===== src/rtl/mem_port_arbiter.sv =====
// mem_port_arbiter: round-robin arbiter giving one of four requesters the shared
// memory port, with per-requester grant lock and a bounded wait for mem_ready.
module mem_port_arbiter #(
   parameter int WIDTH   = 32,
   parameter int TIMEOUT = 15
) (
   input  logic               clock,
   input  logic               reset,
   input  logic [3:0]         req,
   input  logic [3:0]         lock,
   input  logic [4*WIDTH-1:0] addr,
   input  logic [4*WIDTH-1:0] wdata,
   input  logic [3:0]         we,
   output logic [3:0]         gnt,
   output logic [3:0]         done,
   output logic [3:0]         err,
   output logic [1:0]         sel,
   output logic               busy,
   output logic               mem_valid,
   output logic [WIDTH-1:0]   mem_addr,
   output logic [WIDTH-1:0]   mem_wdata,
   output logic               mem_we,
   input  logic               mem_ready
);

   localparam int CW = (TIMEOUT > 1) ? $clog2(TIMEOUT + 1) : 1;
   localparam logic [CW-1:0] CNT_LAST = (TIMEOUT > 0) ? CW'(TIMEOUT - 1) : {CW{1'b0}};
   localparam logic [CW-1:0] CNT_MAX  = {CW{1'b1}};

   typedef enum logic {IDLE = 1'b0, BUSY = 1'b1} state_t;

   state_t        state;
   state_t        state_nxt;
   logic [1:0]    ptr;
   logic [1:0]    ptr_nxt;
   logic [1:0]    sel_nxt;
   logic [1:0]    pick;
   logic [3:0]    gnt_nxt;
   logic [CW-1:0] cnt;
   logic [CW-1:0] cnt_nxt;
   logic          hold;
   logic          tmo;

   // round-robin pick: lowest offset from ptr wins, so scan offsets downward
   always_comb begin
      pick = ptr;
      for (int k = 3; k >= 0; k--) begin
         if (req[ptr + 2'(k)]) begin
            pick = ptr + 2'(k);
         end
      end
   end

   assign hold = lock[sel] & req[sel];
   assign tmo  = (TIMEOUT > 0) && (cnt == CNT_LAST);

   // state and arbitration registers
   always_ff @(posedge clock) begin
      if (reset) begin
         state <= IDLE;
         ptr   <= 2'd0;
         sel   <= 2'd0;
         gnt   <= 4'b0000;
         cnt   <= {CW{1'b0}};
      end else begin
         state <= state_nxt;
         ptr   <= ptr_nxt;
         sel   <= sel_nxt;
         gnt   <= gnt_nxt;
         cnt   <= cnt_nxt;
      end
   end

   // next-state and next-register values
   always_comb begin
      state_nxt = state;
      ptr_nxt   = ptr;
      sel_nxt   = sel;
      gnt_nxt   = gnt;
      cnt_nxt   = cnt;
      case (state)
         IDLE: begin
            if (req != 4'b0000) begin
               state_nxt = BUSY;
               sel_nxt   = pick;
               gnt_nxt   = 4'b0001 << pick;
               cnt_nxt   = {CW{1'b0}};
            end else begin
               state_nxt = IDLE;
            end
         end
         BUSY: begin
            if (mem_ready) begin
               cnt_nxt = {CW{1'b0}};
               // a locked, still-requesting owner keeps the port with no idle bubble
               if (hold) begin
                  state_nxt = BUSY;
               end else begin
                  state_nxt = IDLE;
                  gnt_nxt   = 4'b0000;
                  ptr_nxt   = sel + 2'd1;
               end
            end else if (tmo) begin
               state_nxt = IDLE;
               gnt_nxt   = 4'b0000;
               ptr_nxt   = sel + 2'd1;
               cnt_nxt   = {CW{1'b0}};
            end else begin
               state_nxt = BUSY;
               if (cnt != CNT_MAX) begin
                  cnt_nxt = cnt + CW'(1);
               end else begin
                  cnt_nxt = cnt;
               end
            end
         end
         default: begin
            state_nxt = IDLE;
            gnt_nxt   = 4'b0000;
         end
      endcase
   end

   // outputs and shared-port datapath selection
   always_comb begin
      busy      = (state == BUSY);
      mem_valid = (state == BUSY);
      mem_addr  = addr[sel*WIDTH +: WIDTH];
      mem_wdata = wdata[sel*WIDTH +: WIDTH];
      mem_we    = (state == BUSY) & we[sel];
      if ((state == BUSY) && mem_ready) begin
         done = gnt;
         err  = 4'b0000;
      end else if ((state == BUSY) && tmo) begin
         done = 4'b0000;
         err  = gnt;
      end else begin
         done = 4'b0000;
         err  = 4'b0000;
      end
   end

endmodule


===== config.mk =====
export PLATFORM = asap7
export DESIGN_NAME = mem_port_arbiter
export DESIGN_NICKNAME = d
export VERILOG_FILES = /design/src/rtl/mem_port_arbiter.sv
export SDC_FILE = /design/constraint.sdc
export NUM_CORES = 1
export LEC_CHECK = 0
export BUFFER_PORTS_ARGS = -buffer_cell BUFx4_ASAP7_75t_R
export CORE_UTILIZATION = 44
export CORNER = BC
export CTS_CLUSTER_DIAMETER = 30
export CTS_CLUSTER_SIZE = 30
export DETAILED_ROUTE_END_ITERATION = 7
export GPL_TIMING_DRIVEN = 0
export PLACE_DENSITY = 0.89
export SETUP_SLACK_MARGIN = 20.0
export SLEW_MARGIN = 30
export SYNTH_ARGS = -nofsm -noshare
export SYNTH_HDL_FRONTEND = slang
export SYNTH_SLANG_ARGS = --single-unit

===== constraint.sdc =====
# times in ps, capacitances in fF
create_clock -name clock -period 340 [get_ports clock]
set_input_delay 85 -clock clock [delete_from_list [all_inputs] [get_ports clock]]
set_output_delay 85 -clock clock [all_outputs]
set_load 10 [all_outputs]

==> results of run 1 <==
## logic make-up (layout without fill, tap and decap cells)
family | after synthesis | in the layout
and+or+nand+nor | 238 | 238
xor gates and xnor gates | 1 | 1
buffers and inverters | 65 | 418
DFF | 13 | 13
AOI/OAI and AO/OA | 223 | 223
## per-layer routing
metal	vias to the layer above	global-route usage [%]
M7	-	0
M6	0	0
M4	216	9.86
M5	0	7.77
M2	3168	31.6
M1	2531	-
M3	680	31.8
## where the power goes
group	internal [µW]	switching, µW
clock	24.8	19.5
combinational	377	367
sequential	63.0	3.62
total	465	391
## registers in the layout (all words and copies together) (netlist names)
name  flops
ptr       2
gnt       4
busy      1
cnt       4
sel       2
## final cells by class
class	instances	area, µm²	area share [%]
inverters	17	0.831	0.932
well taps	78	2.27	2.55
repair buffers	349	35.6	39.9
multi-input cells	462	42.5	47.7
plain buffers	48	3.76	4.22
flip-flops and latches	13	3.79	4.25
clock buffers	4	0.379	0.425
## cells in the mapped netlist
master and count:
XOR2x2 1, OAI21x1 1, OA211x2 7, AO32x1 4, INVx1 15, AND3x1 9
AND5x1 1, OR3x1 4, AOI21x1 4, AOI211x1 1, AND4x1 1, BUFx2 46
BUFx6f 1, INVx2 1, NAND2x1 3, AND2x2 137, DFFHQNx1 13, OA31x2 2
AO21x1 133, NOR2x1 11, AO221x1 2, OR4x1 4, OR2x2 68, INVx6 1
OA21x2 69, BUFx4f 1
## stage by stage
step	area, µm²	worst slack [ps]	hold slack (ps)	cells	power [µW]
final	89.2	28.5	55.4	971	855
after detailed placement	88.7	50.8	55.7	967	810
after CTS	89.1	21.4	55.4	971	854
after global placement	88.7	50.7	52.7	967	804
after floorplan	50.8	71.5	51.6	540	566
after global routing	89.2	20.3	57.9	971	876
## layout by cell type, fill, tap and decap left out, drive strengths merged
cell type / instances
OA31: 2
AND5: 1
AND3: 9
OAI21: 1
AOI211: 1
NOR2: 11
INV: 17
DFFHQN: 13
AO221: 2
AND4: 1
AO32: 4
NAND2: 3
AOI21: 4
OR2: 68
OA21: 69
OR3: 4
XOR2: 1
OR4: 4
AND2: 137
BUF: 401
OA211: 7
AO21: 133
## worst min path at each step
| stage | startpoint | to | cells after the start |
|---|---|---|---|
| 2_1_floorplan | cnt[2] | cnt[2] | 2 |
| 3_3_place_gp | cnt[2] | cnt[2] | 2 |
| 3_5_place_dp | cnt[2] | cnt[2] | 2 |
| 4_1_cts | gnt[0] | gnt[0] | 2 |
| 5_1_grt | cnt[2] | cnt[2] | 2 |
| 6_report | gnt[0] | gnt[0] | 2 |
## worst min-delay path, cell delays in order (launching register included)
cell and delay, ps:
DFFHQNx1 39, NOR2x1 9, AO32x1 19
==> metrics.cfg, run 1 <==
[cells_and_area]
fin_util_pct = 79.2
diodes = 0
fill_cells = 665
layout-drive-gt1-share_pct = 76.9
area_delta_synth_final_pct = 75.7
nets = 1165

[pwr]
leakage_uw = 0.0677
powerDensity_mw_per_mm2 = 9590
vdd_drop_max_mv = 4.33

[yosys]
ys_top_cells_by_area = AND2x2, AO21x1, OA21x2
seq_area_frac_synth_pct = 7.47
ys_seq_elements = 13
syn_avg_cell_area_um2 = 0.0940
synthSimpleGateAreaFrac_pct = 41.2
ys_types = 26
synth-xor-area-share_pct = 0.316
synthesis.area_um2 = 50.8
yosys_warnings = 1
synthAdderAreaFrac_pct = 0
synth_compound_area_share_pct = 42.2
synth_nets = 811
synth_cells = 540
synth_comb_area_leader = compound AO/OA/AOI/OAI gates
synth_top_cell_by_area = AND2x2
synthDominantCellAreaShare_pct = 23.6

[floorplanning]
die_area_um2 = 162
start_util_pct = 45.1
ios = 352
rows = 39
core_um2 = 113
die_h_um = 12.7
die_x_um = 12.7

[clock_network]
clkTransAtPathRegs_ps = 13
holdBufCountCts = 0
clk_latency_ps = 37
cts_max_level = 1
postCtsSetupRepairBufs = 0
clock-sinks = 13
cts-buffers-inserted = 3
cts_buffer_depth = 2
cts-root-buf = BUFx4
cts_tree = done
cts_resized = 2

[route]
vias = 6595
dr.pass1.iters = 3
drt_iter0_markers = 80
wl_m2_um = 689
m4_length_um = 410
drc = 0
post_drt_wl_per_cell_um = 2.37
dr.max_layer_used = M5
ant_nets = 0
wl_m3_um = 985
wl_um = 2300
vias_per_cell = 6.79

[critical_path]
regToRegSetupSlack_ps = 162
endpoint_kind = output pin
startpoint = sel[0]
path_common_cell = BUFx3
cp-start-kind = register
cp.arrival_ps = 227
reg2regPathDepth = 6
cp_top_family = buffers and inverters
rr_startpoint = sel[0]
required_ps = 255
worstSetupPathDepth = 8
worstPathMaxFanout = 10
path_buf_inv = 5
path_cells = BUFx6f > INVx2 > BUFx3 > BUFx3 > AO21x1 > OR2x2 > OA21x2 > BUFx4
cp_slowest_cell = DFFHQNx1
worstSetupPathType = register to output pin
timing.rr.end = ptr[1]
critPathCapture = mem_wdata[18]
slowest_delay_ps = 39

[grt]
grt_max_degree = 11
grt_pass1_vias = 6386
global_route.overflow_total = 0
grt_use_total_pct = 16.5
grt_pass1_wl_um = 3410

[timing]
rsz0062_at_grt = no
worst_pin_slew_ps = 43.0
report.final.slew_viol_count = 0
fin_tns_setup_ps = 0
period_share_pct = 91.6
fin_skew_ps = 1.52
finalHoldViolations = 0
slew_headroom_pct = 86.6
setup_viol_count_final = 0
fmax_ghz = 3.21
period_needed_ps = 312

[outcome]
status = finished clean

[job]
maxCapViolations = 0

[placed_design]
io_buffers = 349
hpwl_um = 2030
gp_congestion = 0.617

[hold_path]
hold_path.class = register to register

No activity file was read; power rests on OpenSTA's default activity.
==> inputs of run 2 (changes only) <==
==> constraint.sdc (replaced) <==
# times in ps, capacitances in fF
create_clock -name clock -period 340 [get_ports clock]
set_input_delay 34 -clock clock [delete_from_list [all_inputs] [get_ports clock]]
set_output_delay 34 -clock clock [all_outputs]
set_load 10 [all_outputs]
==> metrics.cfg, run 2 (same netlist as run 1, synthesis figures left out) <==
[clock_network]
cts_max_level = 1  ; unchanged
cts-root-buf = BUFx4
clock-sinks = 13  ; unchanged
clk_latency_ps = 36  ; about the same
cts_tree = done
clkTransAtPathRegs_ps = 13  ; about the same
postCtsSetupRepairBufs = 0  ; unchanged
cts_buffer_depth = 2  ; unchanged
cts-buffers-inserted = 3  ; unchanged
cts_resized = 0  ; -2
holdBufCountCts = 0  ; unchanged

[pwr]
leakage_uw = 0.0674  ; -0.37%
seq_power_share_pct = 7.8  ; about the same
p_int_uw = 463  ; -0.30%
vdd_drop_max_mv = 4.33  ; about the same
powerDensity_mw_per_mm2 = 9580  ; about the same
pwr-share-comb_pct = 87.0  ; about the same
p_sw_share_pct = 45.7  ; about the same
switchingPower_uw = 390  ; -0.17%
p_clk_share_pct = 5.1  ; about the same

[route]
wl_um = 2300  ; -0.30%
drc = 0  ; unchanged
drt_iter0_markers = 81  ; +1.3%
ant_nets = 0  ; unchanged
vias_per_cell = 6.72  ; -1.1%
vias = 6523  ; -1.1%
m4_length_um = 408  ; -0.49%
dr.max_layer_used = M5
wl_m3_um = 982  ; -0.30%
dr.pass1.iters = 3  ; unchanged
wl_m2_um = 688  ; -0.15%
post_drt_wl_per_cell_um = 2.36  ; -0.30%

[critical_path]
cp_slowest_cell = DFFHQNx1
slowest_delay_ps = 39  ; about the same
cp.arrival_ps = 236  ; +10 ps
regToRegSetupSlack_ps = 162  ; about the same
required_ps = 306  ; +51 ps
startpoint = sel[0]
rr_startpoint = sel[1]
reg2regPathDepth = 5  ; -1
cp-start-kind = register
worstSetupPathType = register to output pin
path_common_cell = BUFx2
timing.rr.end = ptr[1]
worstPathMaxFanout = 10  ; unchanged
path_cells = BUFx6f > INVx2 > BUFx2 > BUFx2 > AO21x1 > OR2x2 > OA21x2 > BUFx4
endpoint_kind = output pin

[hold_path]
hp-start = reset
hold_path.class = primary input to register
min_to = sel[1]
worstHoldPathCells = 2  ; unchanged

[floorplanning]
rows = 39  ; unchanged
die_x_um = 12.7  ; unchanged
start_util_pct = 45.1  ; unchanged
die_area_um2 = 162  ; unchanged
die_h_um = 12.7  ; unchanged
core_um2 = 113  ; unchanged
ios = 352  ; unchanged

[timing]
period_needed_ps = 270  ; -41.3 ps
fin_tns_setup_ps = 0  ; unchanged
rsz0062_at_grt = no
report.final.slew_viol_count = 0  ; unchanged
period_share_pct = 79.5  ; -12 points
worst_pin_slew_ps = 42.9  ; -0.123 ps
finalHoldViolations = 0  ; unchanged
fin_hold_ws_ps = 16.0  ; -39.5 ps
fmax_ghz = 3.70  ; +15%
setup_viol_count_final = 0  ; unchanged
slew_headroom_pct = 86.6  ; about the same
fin_skew_ps = 1.52  ; -0.000500 ps

[cells_and_area]
fin_util_pct = 79.1  ; -0.13 points
mostFrequentLayoutCells = BUFx4, AND2x2, AO21x1, OA21x2, OR2x2
area_delta_synth_final_pct = 75.4
layout-drive-gt1-share_pct = 76.9  ; unchanged
fill_cells = 665  ; unchanged
layout.cells.non_filler = 971  ; unchanged
nets = 1165  ; unchanged
final_common_cell = BUFx4
diodes = 0  ; unchanged
largestRegisters = cnt: 4 flops, gnt: 4 flops

[grt]
grt_pass1_wl_um = 3410  ; unchanged
global_route.overflow_total = 0  ; unchanged
grt_pass1_vias = 6386  ; unchanged
grt_use_total_pct = 16.5  ; unchanged
grt_max_degree = 11  ; unchanged

[outcome]
status = finished clean

[placed_design]
gp_congestion = 0.617  ; unchanged
placed_cells = 967  ; unchanged
hpwl_um = 2030  ; unchanged
io_buffers = 349  ; unchanged

[job]
maxCapViolations = 0  ; unchanged

==> run 2: metal layers <==
metal	vias to the layer above	GRT usage (%)
M1	2531	-
M4	210	9.86
M2	3134	31.6
M5	0	7.77
M3	648	31.8
M6	0	0
M7	-	0
==> run 2: worst max path at each step <==
stage	to	slack, ps
after floorplan	mem_wdata[22]	134
after global placement	mem_wdata[26]	112
after detailed placement	mem_wdata[17]	110
after CTS	mem_wdata[11]	71
after global routing	mem_wdata[18]	61
final	mem_wdata[18]	70
==> run 2: power groups by stage <==
stage	Sequential (µW)	Combinational (µW)	Clock, µW
CTS	66.6	743	44.0
finish	66.6	743	43.9
global placement	68.2	736	0
global route	66.9	762	45.8
floorplan	67.9	498	0
detailed placement	68.4	742	0
==> run 2: area by class of cell <==
type,count,area (µm²),area share [%]
Inverter,17,0.831,0.933
Buffer,48,3.62,4.06
Multi-Input combinational cell,462,42.5,47.8
Tap cell,78,2.27,2.55
Timing Repair Buffer,349,35.6,40.0
Clock buffer,4,0.379,0.426
Sequential cell,13,3.79,4.26
==> run 2: worst max-delay path, delay by kind of cell (launching register included) <==
family | cells | cell delay, ps
buffers and inverters | 5 | 109
DFF | 1 | 39
and+or+nand+nor | 1 | 16
AOI/OAI and AO/OA | 2 | 32
==> run 2: through the flow <==
stage | power (µW) | area [µm²] | setup WS (ps)
6_report | 853 | 89.0 | 69.8
5_1_grt | 874 | 89.0 | 60.6
4_1_cts | 854 | 89.0 | 70.6
3_5_place_dp | 810 | 88.7 | 110
3_3_place_gp | 804 | 88.7 | 112
2_1_floorplan | 566 | 50.8 | 134
==> inputs of run 3 (changes only) <==
CORE_UTILIZATION = 37   (was 44)
PLACE_DENSITY = 0.8   (was 0.89)
clock period = 230 ps   (was 340 ps; I/O delays follow)
==> metrics.cfg, run 3 (same netlist as run 1, synthesis figures left out) <==
[outcome]
status = complete, but fails checks
violations = setup timing

[floorplanning]
die_area_um2 = 188  ; +16%
die_h_um = 13.7  ; +7.6%
die_x_um = 13.7  ; +7.6%
core_um2 = 135  ; +20%
ios = 352  ; unchanged
rows = 43  ; +10%
start_util_pct = 37.5  ; -7.6 points

[grt]
grt_pass1_wl_um = 3450  ; +1.3%
grt_use_total_pct = 14.4  ; -2.1 points
grt_max_degree = 11  ; unchanged
global_route.overflow_total = 0  ; unchanged
grt_pass1_vias = 6339  ; -0.74%

[clock_network]
cts-root-buf = BUFx4
clock-sinks = 13  ; unchanged
cts_tree = done
cts_max_level = 1  ; unchanged
cts_buffer_depth = 2  ; unchanged
clk_latency_ps = 37  ; about the same
clkTransAtPathRegs_ps = 13  ; about the same
cts-buffers-inserted = 3  ; unchanged

[critical_path]
worstPathMaxFanout = 7  ; -3
slowest_delay_ps = 42  ; +3 ps
path_buf_inv = 4  ; -1
path_cells = BUFx6f > BUFx12f > BUFx12f > AND2x2 > AO21x1 > OR2x2 > OA21x2 > BUFx6f
endpoint_kind = output pin
startpoint = sel[0]
cp_top_family = buffers and inverters
cp-start-kind = register
worstSetupPathType = register to output pin
cp_slowest_cell = DFFHQNx1
cp.arrival_ps = 209  ; -27 ps
rr_startpoint = sel[0]
required_ps = 207  ; -99 ps

[cells_and_area]
largestRegisters = cnt: 4 flops, gnt: 4 flops
area_delta_synth_final_pct = 85.4
mostFrequentLayoutCells = BUFx4, AND2x2, AO21x1, OA21x2, OR2x2
nets = 1173  ; +0.69%
final_common_cell = BUFx4
diodes = 0  ; unchanged
fin_util_pct = 69.5  ; -9.6 points
layout-drive-gt1-share_pct = 77.4  ; +0.43 points

[timing]
fin_ws_ps = -2.26  ; -72.0 ps
fmax_ghz = 4.31
setup_viol_count_final = 23  ; +23
period_needed_ps = 232
report.final.slew_viol_count = 0  ; unchanged
worst_pin_slew_ps = 42.0  ; -0.902 ps
period_share_pct = 101
finalHoldViolations = 0  ; unchanged
fin_skew_ps = 1.18  ; -0.342 ps
rsz0062_at_grt = yes
slew_headroom_pct = 86.9  ; +0.28 points

[pwr]
powerDensity_mw_per_mm2 = 14500  ; +51%
leakage_uw = 0.0742  ; +10%
vdd_drop_max_mv = 4.72  ; +8.8%
power_uw = 1360  ; +60%

[route]
post_drt_wl_per_cell_um = 2.35  ; -0.46%
drt_iter0_markers = 98  ; +21%
drc = 0  ; unchanged
vias_per_cell = 6.62  ; -1.4%
vias = 6535  ; +0.18%
ant_nets = 0  ; unchanged
dr.pass1.iters = 4  ; +1
wl_um = 2320  ; +1.2%

[hold_path]
hp-start = reset
hold_path.class = primary input to register

[job]
maxCapViolations = 0  ; unchanged

[placed_design]
gp_congestion = 0.638  ; +3.4%
hpwl_um = 1970  ; -2.7%
io_buffers = 349  ; unchanged

run 3: cell count changes in the layout (fill, tap and decap cells not counted), sizes merged:
cell / delta
BUF: +8
run 3: routing by layer:
| layer | global-route usage (%) | routed length, µm | up-vias |
|---|---|---|---|
| M5 | 7.32 | 210 | 2 |
| M4 | 8.99 | 395 | 206 |
| M1 | - | - | 2547 |
| M2 | 27.6 | 724 | 3191 |
| M6 | 0 | 0 | 0 |
| M3 | 26.9 | 992 | 589 |
| M7 | 0 | 0 | - |
run 3: final timing paths:
path                                       to  slack (ps)  cells past startpoint
worst max-delay path            mem_wdata[18]          -2                      8
worst min-delay path                   cnt[3]           6                      2
worst max register to register         ptr[1]          34                      7
worst min register to register         cnt[2]          55                      2
run 3: cell type report:
type / count / area (µm²)
Timing Repair Buffer: 357 / 38.8
Inverter: 17 / 0.875
Fill cell: 775 / 41.3
Multi-Input combinational cell: 462 / 42.8
Sequential cell: 13 / 3.81
Buffer: 48 / 5.02
Clock buffer: 4 / 0.379
Tap cell: 86 / 2.51
run 3: power by group:
part	switching [µW]	leakage (µW)	internal, µW
Combinational	567	0.0718	631
Sequential	4.93	0.00215	93.4
Clock	28.6	0.000272	36.7
run 3: through the flow:
step           setup WS [ps]  instance area [µm²]  std cells  hold slack (ps)  TNS (ps)
6_report               -2.26                 94.1        987             6.16     -26.6
5_1_grt                -7.86                 94.1        987             6.61      -268
4_1_cts               -0.214                 92.6        982             6.10    -0.214
3_5_place_dp            9.33                 88.9        975             43.5         0
3_3_place_gp            10.7                 88.9        975             43.3         0
2_1_floorplan           35.3                 50.8        540             40.9         0
run 3: repair_timing:
item,4_1_cts,5_1_grt
hold buffers,0,0
setup endpoints to repair,70,67
pin swaps,1,4
setup buffers,2,1
gates cloned,1,4
resized for setup,145,31
